==> src/rtl/bus_cycle_control.sv <==
// bus_cycle_control: T-state sequencer for a single Z80-style external bus cycle.
//
// Cycle types: opcode fetch (M1), memory read/write, and IO read/write.
// The block drives the address/data pin-block enables and the control strobes.
// It also reports cycle completion back to the instruction sequencer.
//
// Optional feature: define BUS_CYCLE_WAIT_EN to honour nWAIT and allow TW states.
//   - Without it, nWAIT is ignored.
//   - Every cycle then has a fixed length: fetch 4, mem 3, IO 3+IO_WAITS clocks.
//
// state | meaning
// IDLE  | no cycle in progress, ready for a request
// T1    | address latched and driven; write data enabled
// T2    | strobes active; nWAIT sampled here for mem/fetch (and IO when IO_WAITS=0)
// TWA   | automatic IO wait states, IO_WAITS of them; nWAIT sampled in the last one
// TW    | external wait state, repeated while nWAIT is low
// T3    | final state of mem/IO cycles; refresh phase 1 of a fetch
// T4    | final state of a fetch (refresh phase 2)
module bus_cycle_control #(
  parameter int IO_WAITS = 1
) (
  input  logic       clk,
  input  logic       nreset,
  input  logic       req,
  input  logic [2:0] cyc_type,
  input  logic       nWAIT,
  output logic       ready,
  output logic       done,
  output logic       bus_ab_pin_we,
  output logic       bus_ab_pin_oe,
  output logic       rfsh_sel,
  output logic       bus_db_pin_re,
  output logic       ctl_bus_db_we,
  output logic       bus_db_pin_oe,
  output logic       nM1,
  output logic       nMREQ,
  output logic       nIORQ,
  output logic       nRD,
  output logic       nWR,
  output logic       nRFSH
);

  typedef enum logic [2:0] {S_IDLE, S_T1, S_T2, S_TWA, S_TW, S_T3, S_T4} state_t;

  localparam logic [2:0] CT_FETCH = 3'd0;
  localparam logic [2:0] CT_MRD   = 3'd1;
  localparam logic [2:0] CT_MWR   = 3'd2;
  localparam logic [2:0] CT_IORD  = 3'd3;
  localparam logic [2:0] CT_IOWR  = 3'd4;
  localparam logic [1:0] TWA_LOAD = 2'(IO_WAITS - 1);

  state_t     state, state_nxt;
  logic [2:0] cyc_q, cyc_nxt;
  logic [1:0] twa_cnt, twa_cnt_nxt;
  logic       accept, wait_req;

`ifdef BUS_CYCLE_WAIT_EN
  assign wait_req = ~nWAIT;
`else
  logic nwait_unused;
  assign nwait_unused = nWAIT;
  assign wait_req     = 1'b0;
`endif

  assign accept = req && ready && (cyc_type <= CT_IOWR);

  // Address is latched on the accept cycle and again for the refresh address in fetch T3.
  assign bus_ab_pin_we = accept || ((state == S_T3) && (cyc_q == CT_FETCH));
  assign ctl_bus_db_we = (state == S_T1) && ((cyc_q == CT_MWR) || (cyc_q == CT_IOWR));

  // Next-state logic: the IO wait counter loads on leaving T2 and counts down in TWA.
  always_comb begin
    state_nxt   = state;
    cyc_nxt     = cyc_q;
    twa_cnt_nxt = twa_cnt;
    case (state)
      S_IDLE: state_nxt = S_IDLE;
      S_T1:   state_nxt = S_T2;
      S_T2: begin
        if (((cyc_q == CT_IORD) || (cyc_q == CT_IOWR)) && (IO_WAITS != 0)) begin
          state_nxt   = S_TWA;
          twa_cnt_nxt = TWA_LOAD;
        end else begin
          state_nxt = wait_req ? S_TW : S_T3;
        end
      end
      S_TWA: begin
        if (twa_cnt != 2'd0) twa_cnt_nxt = twa_cnt - 2'd1;
        else                 state_nxt   = wait_req ? S_TW : S_T3;
      end
      S_TW:    state_nxt = wait_req ? S_TW : S_T3;
      S_T3:    state_nxt = (cyc_q == CT_FETCH) ? S_T4 : S_IDLE;
      S_T4:    state_nxt = S_IDLE;
      default: state_nxt = S_IDLE;
    endcase
    // Acceptance is only possible in IDLE or in a final state, so it overrides the case above.
    if (accept) begin
      state_nxt = S_T1;
      cyc_nxt   = cyc_type;
    end
  end

  // State register plus Moore outputs decoded from the next state, so they are registered.
  always_ff @(posedge clk or negedge nreset) begin
    if (!nreset) begin
      state         <= S_IDLE;
      cyc_q         <= CT_FETCH;
      twa_cnt       <= 2'd0;
      ready         <= 1'b1;
      done          <= 1'b0;
      bus_ab_pin_oe <= 1'b0;
      rfsh_sel      <= 1'b0;
      bus_db_pin_re <= 1'b0;
      bus_db_pin_oe <= 1'b0;
      nM1           <= 1'b1;
      nMREQ         <= 1'b1;
      nIORQ         <= 1'b1;
      nRD           <= 1'b1;
      nWR           <= 1'b1;
      nRFSH         <= 1'b1;
    end else begin
      state         <= state_nxt;
      cyc_q         <= cyc_nxt;
      twa_cnt       <= twa_cnt_nxt;
      ready         <= (state_nxt == S_IDLE) || (state_nxt == S_T4) ||
                       ((state_nxt == S_T3) && (cyc_nxt != CT_FETCH));
      done          <= (state_nxt == S_T4) || ((state_nxt == S_T3) && (cyc_nxt != CT_FETCH));
      bus_ab_pin_oe <= bus_ab_pin_oe || (state_nxt == S_T1);
      rfsh_sel      <= (state_nxt == S_T3) && (cyc_nxt == CT_FETCH);
      bus_db_pin_re <= ((cyc_nxt == CT_FETCH) || (cyc_nxt == CT_MRD) || (cyc_nxt == CT_IORD)) &&
                       ((state_nxt == S_T2) || (state_nxt == S_TWA) || (state_nxt == S_TW));
      bus_db_pin_oe <= ((cyc_nxt == CT_MWR) || (cyc_nxt == CT_IOWR)) &&
                       (state_nxt != S_IDLE) && (state_nxt != S_T4);
      nM1           <= !((cyc_nxt == CT_FETCH) &&
                         ((state_nxt == S_T1) || (state_nxt == S_T2) || (state_nxt == S_TW)));
      nMREQ         <= !(((cyc_nxt == CT_FETCH) &&
                          ((state_nxt == S_T1) || (state_nxt == S_T2) ||
                           (state_nxt == S_TW) || (state_nxt == S_T3))) ||
                         (((cyc_nxt == CT_MRD) || (cyc_nxt == CT_MWR)) &&
                          ((state_nxt == S_T1) || (state_nxt == S_T2) || (state_nxt == S_TW))));
      nIORQ         <= !(((cyc_nxt == CT_IORD) || (cyc_nxt == CT_IOWR)) &&
                         ((state_nxt == S_T2) || (state_nxt == S_TWA) || (state_nxt == S_TW)));
      nRD           <= !((((cyc_nxt == CT_FETCH) || (cyc_nxt == CT_MRD)) &&
                          ((state_nxt == S_T1) || (state_nxt == S_T2) || (state_nxt == S_TW))) ||
                         ((cyc_nxt == CT_IORD) &&
                          ((state_nxt == S_T2) || (state_nxt == S_TWA) || (state_nxt == S_TW))));
      nWR           <= !(((cyc_nxt == CT_MWR) || (cyc_nxt == CT_IOWR)) &&
                         ((state_nxt == S_T2) || (state_nxt == S_TWA) || (state_nxt == S_TW)));
      nRFSH         <= !((cyc_nxt == CT_FETCH) && ((state_nxt == S_T3) || (state_nxt == S_T4)));
    end
  end

endmodule

==> config.mk <==
export PLATFORM = asap7
export DESIGN_NAME = bus_cycle_control
export DESIGN_NICKNAME = d
export VERILOG_FILES = /design/src/rtl/bus_cycle_control.sv
export SDC_FILE = /design/constraint.sdc
export NUM_CORES = 1
export LEC_CHECK = 0
export BUFFER_PORTS_ARGS = -buffer_cell BUFx2_ASAP7_75t_R
export CAP_MARGIN = 20
export CELL_PAD_IN_SITES_DETAIL_PLACEMENT = 0
export CELL_PAD_IN_SITES_GLOBAL_PLACEMENT = 1
export CORE_MARGIN = 1
export CORE_UTILIZATION = 30
export CORNER = BC
export CTS_CLUSTER_SIZE = 8
export DETAILED_ROUTE_END_ITERATION = 16
export GPL_ROUTABILITY_DRIVEN = 0
export PLACE_DENSITY = 0.66
export SYNTH_ARGS = -nofsm -noshare
export SYNTH_HDL_FRONTEND = slang
export SYNTH_SLANG_ARGS = --single-unit
export TNS_END_PERCENT = 30
==> constraint.sdc <==
# times in ps, capacitances in fF
create_clock -name clk -period 222 [get_ports clk]
set_input_delay 22.2 -clock clk [delete_from_list [all_inputs] [get_ports clk]]
set_output_delay 22.2 -clock clk [all_outputs]
set_load 10 [all_outputs]
# Word level (Yosys, flattened, before mapping)
# Index checks and enable logic that the tools add are counted.
dict set report classes {
  mux 9
  n_eq_ne 21
  addsub 1
  n_reduce_logical 51
  order_cmp 1
}
# op n
set op_table {}
lappend op_table {{3-bit by 2-bit equality test with 1-bit output, second input constant} 8}
lappend op_table {{3-bit equality test, second input constant} 7}
lappend op_table {{1-bit logical OR} 20}
lappend op_table {{1-bit logical AND} 17}
lappend op_table {{3-bit 2-to-1 mux} 5}
lappend op_table {{3-bit case mux with 5 select lines} 1}
lappend op_table {{3-bit by 1-bit equality test with 1-bit output, second input constant} 3}
lappend op_table {{3-bit zero test} 3}
lappend op_table {{1-bit zero test} 6}
lappend op_table {{3-bit nonzero test} 2}
lappend op_table {{2-bit 2-to-1 mux} 2}
lappend op_table {{2-bit inequality test, second input constant} 2}
lappend op_table {{2-bit case mux with 2 select lines} 1}
lappend op_table {{2-bit nonzero test} 2}
lappend op_table {{3-bit less-or-equal comparator, second input constant} 1}
lappend op_table {{3-bit inequality test, second input constant} 1}
lappend op_table {{3-bit AND reduction} 1}
lappend op_table {{2-bit by 1-bit subtractor with 2-bit output, second input constant} 1}
dict set report word_totals {
  register_bits 20
  output_inout_bits 14
}

# Longest topological paths before layout
# Gate-level depths: netlist of run 1.
dict set report logic_depth {
  ltp_word 12
  mapped_depth 8
  depth_no_buf 7
}

# Worst setup path after synthesis of run 1
# Ideal clock, no wire load.
dict set report synth_path {
  path_type {register to register}
  startpoint {register ready}
  endpoint {register nMREQ}
  stages_incl_launch_ff 9
  arrival_ps 186.5
  path_slack_ps 29.8
  cell_sequence {DFFASRHQNx1 -> INVx4 -> AND2x4 -> AO32x1 -> BUFx6f -> INVx8 -> OR3x1 -> OA21x2 -> OR3x2}
}
dict set report synth_between {
  word_cells_on_any_way 19
  cone_classes {eq/ne (6); mux (2); reduce/logical (11)}
}
# element line_no
set synth_rtl {}
lappend synth_rtl {{from (decl)} 27} ;# output logic ready,
lappend synth_rtl {{from (signal assigned)} 125} ;# ready <= (state_nxt == S_IDLE) || (state_nxt == S_T4) ||
lappend synth_rtl {{1-bit logical AND (*) (2 in a row)} 65} ;# assign accept = req && ready && (cyc_type <= CT_IOWR);
lappend synth_rtl {{3-bit 2-to-1 mux (*)} 97} ;# if (accept) begin
lappend synth_rtl {{net cyc_nxt[0]} 53} ;# logic [2:0] cyc_q, cyc_nxt;
lappend synth_rtl {{3-bit by 1-bit equality test with 1-bit output / 3-bit by 2-bit equality test with 1-bit output (equally long branches)} 139} ;# (((cyc_nxt == CT_MRD) || (cyc_nxt == CT_MWR)) &&
lappend synth_rtl {{1-bit logical OR} 139}
lappend synth_rtl {{1-bit logical AND} 139}
lappend synth_rtl {{1-bit logical OR (*)} 138} ;# (state_nxt == S_TW) || (state_nxt == S_T3))) ||
lappend synth_rtl {{1-bit zero test (*)} 136} ;# nMREQ <= !(((cyc_nxt == CT_FETCH) &&
lappend synth_rtl {{to (signal assigned)} 136}
lappend synth_rtl {{to (decl)} 36} ;# output logic nMREQ,
# Mark *: on every way through the listed nets, which the timed path passes. The rest lies on a longest branch.
# A chain may end at the register's enable or synchronous reset.

# Worst setup path in the final report of run 1
dict set report layout_path {
  startpoint {register state[0]}
  endpoint {output bus_ab_pin_we}
}
dict set report layout_between {
  elab_chain_cells 3
}
# element line_no
set layout_rtl {}
lappend layout_rtl {{from (decl)} 52} ;# state_t state, state_nxt;
lappend layout_rtl {{from (signal assigned)} 122} ;# state <= state_nxt;
lappend layout_rtl {{3-bit equality test} 68} ;# assign bus_ab_pin_we = accept || ((state == S_T3) && (cyc_q == CT_FETCH));
lappend layout_rtl {{1-bit logical AND} 68}
lappend layout_rtl {{1-bit logical OR} 68}
lappend layout_rtl {{to (decl)} 29} ;# output logic bus_ab_pin_we,
# No other way between the ends.

==> reports/metrics.cfg, run 1 <==
[drt]
viasPerCell=5.268
wire_per_inst_um=1.286
detail_route.first_pass.iterations=2
first_iter_violations=21
routed_wl_um=274
ant_nets=0
vias=1122
drc=0

[synth]
yosys.area.top_type=DFFASRHQNx1
netlist-cell-type-count=35
yosys_most_used_dff=DFFASRHQNx1
postSynthCellCount=116
syn_area_um2=16.56
async_reset_ff_share_pct=100.0
synth_top_area_share_pct=45.77
synthTopCellsByArea=DFFASRHQNx1 (46%), NAND2x1 (7.9%), INVx1 (4.5%)
ys_seq_area_share_pct=45.77
synth.avg_cell_area_um2=0.1428
yosys_warnings=1
ys_ff_latch=20

[timing]
finClkSkew_ps=2.748
tns_ps=0
fin_crit_ps=215.3
fin_crit_sh_pct=96.97
slew-limit-headroom_pct=74.83
fmax_mhz=4645
hold_viol=0
worst_pin_slew_ps=80.54
setup_viol=0
rsz0062_at_grt=no
finalMaxSlewViolations=0
layout_setup_ws_ps=6.727

[place]
numPlacedInstances=208
pre_cts_slack_ps=25.36
dpl.hpwl_um=220
port-buffer-count=19

[critical_path]
rrSetupSlack_ps=22
start_kind=flip-flop
critical_path_buf_inv_count=3
cp_top_family=simple AND/OR/NAND/NOR gates
required_ps=200
path_max_fanout=4
critical_path_class=reg -> out
cp-end-kind=output port
critPathLaunch=state[0]$_DFF_PN0_
crit_path_max_incr_delay_ps=50
arrival_ps=193
crit_chain=INVx2 > AND3x1 > AND4x1 > INVx1 > NAND2x1 > BUFx3
reg2reg_from=cyc_q[1]$_DFF_PN0_
cpMaxStageDelayCell=DFFASRHQNx1

[clock_tree]
clockBufferDepth=2
numCtsBuffers=3
clk_pin_slew_ps=25
htreeDepth=1
insertion_delay_ps=34
root_buffer=BUFx2
cts_tree=built
cts.sinks=20
postCtsSetupBuffers=0

[global_route]
m2_usage_pct=7.880
grt_util_all_layers_pct=3.945
grt.overflow.total=0
use_m3_pct=8.310
grt_pass1_wl_um=445
top_usage_layer=M3
grt_pass1_vias=1029
use_m4_pct=1.118
grt_max_degree=21

[layout]
area_growth_pct=24.74
stdcell_count=213
final_cell_mix=BUFx2 (22), DFFASRHQNx1 (20), TIEHIx1 (20)
insertedDiodeCount=0
num-fill-cells=285
layout-drive-gt1-share_pct=31.45
final_common_cell=BUFx2
top_regs=cyc_q: 3 flops, state: 3 flops, twa_cnt: 2 flops
fin_nets=167

[power_and_ir_drop]
p_per_area_mw_per_mm2=36800
p_int_uw=392.4
p_sw_uw=367.8
peakVddDrop_v=0.004585
seqPwrFrac_pct=27.9
power_frac_comb_pct=61.5
clkPwrFrac_pct=10.6
sw_frac_of_total_pct=48.38
p_leak_uw=0.01023

[floorplan]
initial_core_util_pct=30.71
die_y_um=9.430
num_io_pins=21
die_area_um2=88.92
coreArea_um2=53.93
die_w_um=9.430
fp-row-count=27

[run_status]
run_status=finished, final reports clean

[worst_hold_path]
hold_class=in -> async

[job]
max_cap_violations=0

==> per-stage QoR <==
| step | utilization (%) | power (uW) | instance area, um2 | hold slack (ps) |
|---|---|---|---|---|
| final | 38.31 | 760.3 | 20.66 | 1.303 |
| after CTS | 38.28 | 763.4 | 20.65 | 4.977 |
| after floorplan | - | 630.9 | 17.39 | -3.592 |
| after global routing | 38.31 | 786.4 | 20.66 | 4.720 |
| after global placement | 37.42 | 683.9 | 20.18 | 33.19 |
| after detailed placement | 37.42 | 683.7 | 20.18 | 33.13 |
==> what timing repair did <==
action                                  in CTS  in global routing
endpoints found under the hold margin       13                  0
endpoints found under the setup margin       0                  1
resized for setup                            0                  1
hold buffers                                 1                  0
==> worst reg2reg max path, stage by stage, from the launching register on <==
cell	delay [ps]
DFFASRHQNx1	60
NAND3x1	27
AOI211x1	26
OA21x2	30
NAND2x1	21
AND4x1	25
==> per-layer routing <==
layer | routed length [um] | share of wire [%] | up-vias
M1 | - | - | 445
M2 | 105 | 38 | 618
M3 | 140 | 51 | 49
M4 | 19 | 6.9 | 10
M5 | 9 | 3.3 | 0
M6 | 0 | 0 | 0
M7 | 0 | 0 | -
==> cells by family (layout without fill, tap and decap cells) <==
logic type                after synthesis  in the layout  share of synthesized area, %
and+or+nand+nor                        45             45                         25.62
other                                   1             20                        0.2641
DFF                                    20             20                         45.77
buffers and inverters                  29             53                         11.71
xor gates and xnor gates                2              2                         1.937
AOI/OAI and AO/OA                      19             19                         14.70
==> power by group through the flow <==
stage | Combinational [uW] | Clock, uW | Sequential, uW
floorplan | 414 | 0 | 217
global placement | 467 | 0 | 217
detailed placement | 467 | 0 | 217
CTS | 468 | 82.0 | 213
global route | 486 | 85.7 | 215
finish | 467 | 80.5 | 212
==> synthesized netlist by cell type (2+ instances only) <==
library cell	n
INVx1	17
AOI211x1	4
NAND2x1	15
AND3x1	7
INVx4	2
AND4x1	2
DFFASRHQNx1	20
OR3x1	8
NOR2x1	2
AO32x1	2
OA21x2	2
OR4x1	2
OR2x2	2
BUFx6f	3
INVx2	4
AND2x2	2
AO21x1	4
==> worst paths after layout <==
check                                          end  depth (start not counted)
max                                  bus_ab_pin_we                          6
min                         twa_cnt[0]$_DFFE_PN0P_                          2
max reg2reg                        ready$_DFF_PN1_                          5
min reg2reg                bus_ab_pin_oe$_DFF_PN0_                          1
max in group asynchronous          nRFSH$_DFF_PN1_                          2
min in group clk           bus_ab_pin_oe$_DFF_PN0_                          3
==> cell type report <==
cell class / instances / area (um2) / share of cell area [%]
Multi-Input combinational cell: 66 / 6.998 / 33.87
Sequential cell: 20 / 7.582 / 36.70
Inverter: 25 / 1.414 / 6.845
Tap cell: 54 / 1.575 / 7.622
Clock buffer: 4 / 0.3937 / 1.905
Timing Repair Buffer: 24 / 1.823 / 8.821
Tie cell: 20 / 0.8748 / 4.234
(Power assumes the default switching activity.)
==> inputs of run 2 (changes only) <==
--- a/config.mk
+++ b/config.mk
@@ -16,6 +16,8 @@
 export DETAILED_ROUTE_END_ITERATION = 16
 export GPL_ROUTABILITY_DRIVEN = 0
 export PLACE_DENSITY = 0.66
+export RECOVER_POWER = 50
+export SLEW_MARGIN = 20
 export SYNTH_ARGS = -nofsm -noshare
 export SYNTH_HDL_FRONTEND = slang
 export SYNTH_SLANG_ARGS = --single-unit
==> run 2 against run 1 <==
Sequential share of layout area about the same. Via count unchanged. Clock power about the same. Core utilization about the same. Global-route usage unchanged. Critical path depth unchanged. Hold slack unchanged. Final area about the same. Wire length unchanged. Non-clock buffer count unchanged. Register-to-register slack about the same. Largest cell class unchanged.
==> reports/metrics.cfg, run 2 (synthesized netlist as in run 1, its figures left out) <==
[run_status]
run_status=finished, final reports clean

[layout]
final_cell_mix=BUFx2 (22), DFFASRHQNx1 (20), TIEHIx1 (20)
final_common_cell=BUFx2
fin_nets=167
num-fill-cells=286
seq_area_um2=7.582
multi_input_area_um2=6.984
insertedDiodeCount=0
top_regs=cyc_q: 3 flops, state: 3 flops, twa_cnt: 2 flops
layout-drive-gt1-share_pct=30.82
area_growth_pct=24.65

[clock_tree]
cts.sinks=20
insertion_delay_ps=34
clk_pin_slew_ps=25
root_buffer=BUFx2
cts_tree=built
clockBufferDepth=2
numCtsBuffers=3
postCtsSetupBuffers=0
htreeDepth=1

[global_route]
grt_util_all_layers_pct=3.945
top_usage_layer=M3
use_m4_pct=1.118
m2_usage_pct=7.880
use_m3_pct=8.310
grt_pass1_vias=1029
grt.overflow.total=0
grt_max_degree=21
grt_pass1_wl_um=445

[timing]
worst_pin_slew_ps=80.54
tns_ps=0
hold_viol=0
setup_viol=0
finalMaxSlewViolations=0
rsz0062_at_grt=no
fmax_mhz=4645
slew-limit-headroom_pct=74.83
fin_crit_ps=215.3
fin_crit_sh_pct=96.97
layout_setup_ws_ps=6.727
finClkSkew_ps=2.748

[place]
port-buffer-count=19
dpl.hpwl_um=220
pre_cts_slack_ps=25.36

[drt]
wire_per_inst_um=1.286
wl_m4_um=19
wl_m3_um=140
drc=0
vias=1122
detail_route.first_pass.iterations=2
ant_nets=0
first_iter_violations=21
drt-m2-wl_um=105
routed_wl_um=274
viasPerCell=5.268

[critical_path]
cp-end-kind=output port
arrival_ps=193
required_ps=200
path_max_fanout=4
critical_path_class=reg -> out
start_kind=flip-flop

[power_and_ir_drop]
p_int_uw=391.4
total_power_uw=759.3
p_leak_uw=0.01020
p_sw_uw=367.8
peakVddDrop_v=0.004549
seqPwrFrac_pct=28.0
power_frac_comb_pct=61.4
p_per_area_mw_per_mm2=36780
sw_frac_of_total_pct=48.45
clkPwrFrac_pct=10.6

[worst_hold_path]
hold_class=in -> async

[floorplan]
die_y_um=9.430
die_w_um=9.430
num_io_pins=21
coreArea_um2=53.93
initial_core_util_pct=30.71
fp-row-count=27
die_area_um2=88.92

[job]
max_cap_violations=0

==> run 2: cell count changes in the layout (fill, tap and decap cells not counted) <==
cell,previous run,this run
AO21x2,1,0
AO21x1,4,5
==> run 2: area by class of cell <==
cell class                      instances  share of cell area (%)
Tap cell                               54                   7.627
Multi-Input combinational cell         66                   33.83
Sequential cell                        20                   36.72
Timing Repair Buffer                   24                   8.828
Clock buffer                            4                   1.907
Inverter                               25                   6.850
Tie cell                               20                   4.237
==> run 2: worst max-delay path, cell delays in order, from the launching register on <==
cell	delay, ps
DFFASRHQNx1	50
INVx2	13
AND3x1	22
AND4x1	32
INVx1	10
NAND2x1	9
BUFx3	23
==> run 2: power by group through the flow <==
stage,logic (uW),clock network [uW],registers [uW]
floorplan,414,0,217
global placement,467,0,217
detailed placement,467,0,217
CTS,468,82.0,213
global route,485,85.7,215
finish,466,80.5,212
==> run 2: stage by stage <==
| step | cells | util [%] | area, um2 | hold WS [ps] |
|---|---|---|---|---|
| 3_5_place_dp | 208 | 37.42 | 20.18 | 33.13 |
| 4_1_cts | 213 | 38.28 | 20.65 | 4.977 |
| 6_report | 213 | 38.28 | 20.65 | 1.303 |
| 2_1_floorplan | 135 | - | 17.39 | -3.592 |
| 5_1_grt | 213 | 38.28 | 20.65 | 4.720 |
| 3_3_place_gp | 208 | 37.42 | 20.18 | 33.19 |
==> run 2: final timing paths <==
check	slack (ps)	end	startpoint	cells after the start
max in group asynchronous	174	nRFSH$_DFF_PN1_	nreset	2
max	7	bus_ab_pin_we	state[0]$_DFF_PN0_	6
min in group clk	18	bus_ab_pin_oe$_DFF_PN0_	cyc_type[2]	3
min	1	twa_cnt[0]$_DFFE_PN0P_	nreset	2
max reg2reg	22	ready$_DFF_PN1_	cyc_q[1]$_DFF_PN0_	5
min reg2reg	39	bus_ab_pin_oe$_DFF_PN0_	bus_ab_pin_oe$_DFF_PN0_	1
==> run 2: layer usage <==
layer,vias to the layer above,share of wire [%]
M6,0,0
M1,445,-
M2,618,38
M4,10,6.9
M7,-,0
M5,0,3.3
M3,49,51
==> run 2: timing repair <==
action	in CTS	in global routing
gates resized for setup	0	1
endpoints found under the setup margin	0	1
hold buffers	1	0
hold endpoints to repair	13	0
==> inputs of run 3 (changes only) <==
--- a/config.mk
+++ b/config.mk
@@ -10,12 +10,13 @@
 export CELL_PAD_IN_SITES_DETAIL_PLACEMENT = 0
 export CELL_PAD_IN_SITES_GLOBAL_PLACEMENT = 1
 export CORE_MARGIN = 1
-export CORE_UTILIZATION = 30
+export CORE_UTILIZATION = 45
 export CORNER = BC
 export CTS_CLUSTER_SIZE = 8
 export DETAILED_ROUTE_END_ITERATION = 16
 export GPL_ROUTABILITY_DRIVEN = 0
-export PLACE_DENSITY = 0.66
+export GPL_TIMING_DRIVEN = 0
+export PLACE_DENSITY = 0.89
 export RECOVER_POWER = 50
 export SLEW_MARGIN = 20
 export SYNTH_ARGS = -nofsm -noshare
==> run 3 against run 2 <==
Register-to-register slack worse by 4 ps. Clock power is 1% lower. First-iteration DRC count fell by 24%. Largest cell class unchanged. Combinational power grew 3%. Fmax rose by 1.7%. Hold slack better by 5.3 ps. Sequential share of layout area up 0.052 points. Sequential power about the same. Die area fell by 27%. Count of clock-buffer cells in the layout is the same. Wire length down 4.0%. Worst setup slack improved by 3.6 ps.
==> reports/metrics.cfg, run 3 (synthesized netlist as in run 1, its figures left out) <==
[power_and_ir_drop]
p_leak_uw=0.01049
p_per_area_mw_per_mm2=37600
peakVddDrop_v=0.008365

[drt]
viasPerCell=5.392
drt-m2-wl_um=94
wl_m4_um=21
detail_route.first_pass.iterations=2
routed_wl_um=263
drc=0
vias=1100
ant_nets=0
wire_per_inst_um=1.289
first_iter_violations=16
wl_m3_um=140

[run_status]
run_status=finished, final reports clean

[layout]
top_regs=cyc_q: 3 flops, state: 3 flops, twa_cnt: 2 flops
insertedDiodeCount=0
area_growth_pct=24.47
final_common_cell=BUFx2
seq_area_um2=7.582
fin_nets=168
layout-drive-gt1-share_pct=31.25
multi_input_area_um2=6.984
final_cell_mix=BUFx2 (22), DFFASRHQNx1 (20), TIEHIx1 (20)
num-fill-cells=196

[worst_hold_path]
hold_class=in -> async

[floorplan]
coreArea_um2=35.60
die_area_um2=65.06
num_io_pins=21
die_w_um=8.066
die_y_um=8.066
initial_core_util_pct=46.52
fp-row-count=22

[timing]
worst_pin_slew_ps=70.57
hold_ws_ps=6.627
finalMaxSlewViolations=0
fmax_mhz=4724
setup_viol=0
finClkSkew_ps=2.801
tns_ps=0
fin_crit_ps=211.7
rsz0062_at_grt=no
fin_crit_sh_pct=95.35
slew-limit-headroom_pct=77.95
hold_viol=0

[global_route]
grt.overflow.total=0
grt_pass1_vias=1066
grt_max_degree=21
grt_util_all_layers_pct=5.380
grt_pass1_wl_um=459

[clock_tree]
root_buffer=BUFx2
cts.sinks=20
insertion_delay_ps=34
htreeDepth=1
clockBufferDepth=2
clk_pin_slew_ps=25
numCtsBuffers=3
cts_tree=built

[critical_path]
r2r_cells=6
critical_path_class=reg -> out
reg2reg_from=cyc_q[1]$_DFF_PN0_
required_ps=200
arrival_ps=189
rrSetupSlack_ps=18
cp-end-kind=output port
start_kind=flip-flop
r2r-end=ready$_DFF_PN1_
path_max_fanout=4

[place]
port-buffer-count=19
dpl.hpwl_um=213.9

[job]
max_cap_violations=0

-- run 3: changes by cell type in the layout (fill, tap and decap cells not counted) --
cell / previous run / this run
BUFx6f: 0 / 3
BUFx3: 5 / 3
-- run 3: critical path: stages (launching register included) --
cell and delay (ps):
DFFASRHQNx1 49, INVx2 12, AND3x1 21, AND4x1 32, INVx1 10, NAND2x1 8
BUFx3 22
-- run 3: final cells by class --
| class | instances | share of cell area, % |
|---|---|---|
| Tie cell | 20 | 4.243 |
| Buffer | 4 | 2.546 |
| Multi-Input combinational cell | 66 | 33.88 |
| Timing Repair Buffer | 21 | 7.567 |
| Tap cell | 44 | 6.223 |
| Sequential cell | 20 | 36.78 |
| Inverter | 25 | 6.860 |
| Clock buffer | 4 | 1.909 |
-- run 3: through the flow --
stage / cell area (um2) / power, uW / worst slack, ps / std cells / utilization (%)
floorplan: 17.39 / 630.9 / 29.82 / 135 / -
CTS: 20.62 / 778.7 / 5.425 / 204 / 57.90
detailed placement: 20.06 / 696.4 / 18.02 / 198 / 56.35
global route: 20.62 / 800.6 / 2.382 / 204 / 57.90
global placement: 20.06 / 692.4 / 20.26 / 198 / 56.35
finish: 20.62 / 775.1 / 10.33 / 204 / 57.90
-- run 3: worst max-delay path by stage --
stage                       start         endpoint  slack, ps  cells after the start
2_1_floorplan     ready$_DFF_PN1_  nMREQ$_DFF_PN1_         30                      8
3_3_place_gp   state[0]$_DFF_PN0_  ready$_DFF_PN1_         20                      6
3_5_place_dp   state[0]$_DFF_PN0_  ready$_DFF_PN1_         18                      6
4_1_cts        state[0]$_DFF_PN0_    bus_ab_pin_we          5                      6
5_1_grt        state[0]$_DFF_PN0_    bus_ab_pin_we          2                      6
6_report       state[0]$_DFF_PN0_    bus_ab_pin_we         10                      6
-- run 3: repair_timing --
item                       in CTS  in global routing
hold endpoints to repair       13                  0
hold buffers                    1                  0
resized for setup               0                  1
setup buffers                   1                  0
setup endpoints to repair       1                  1
-- run 3: power by group --
| group | internal (uW) | switching (uW) |
|---|---|---|
| combinational | 188 | 293 |
| clock | 38.6 | 40.8 |
| sequential | 179 | 35.4 |
-- run 3: layer usage --
layer,part of all wire (%),vias to the layer above,global-route usage (%)
M7,0,-,0
M6,0,0,0
M5,2.7,0,1.586
M4,8.0,13,1.888
M3,53,51,11.66
M2,36,589,11.00
M1,-,447,-
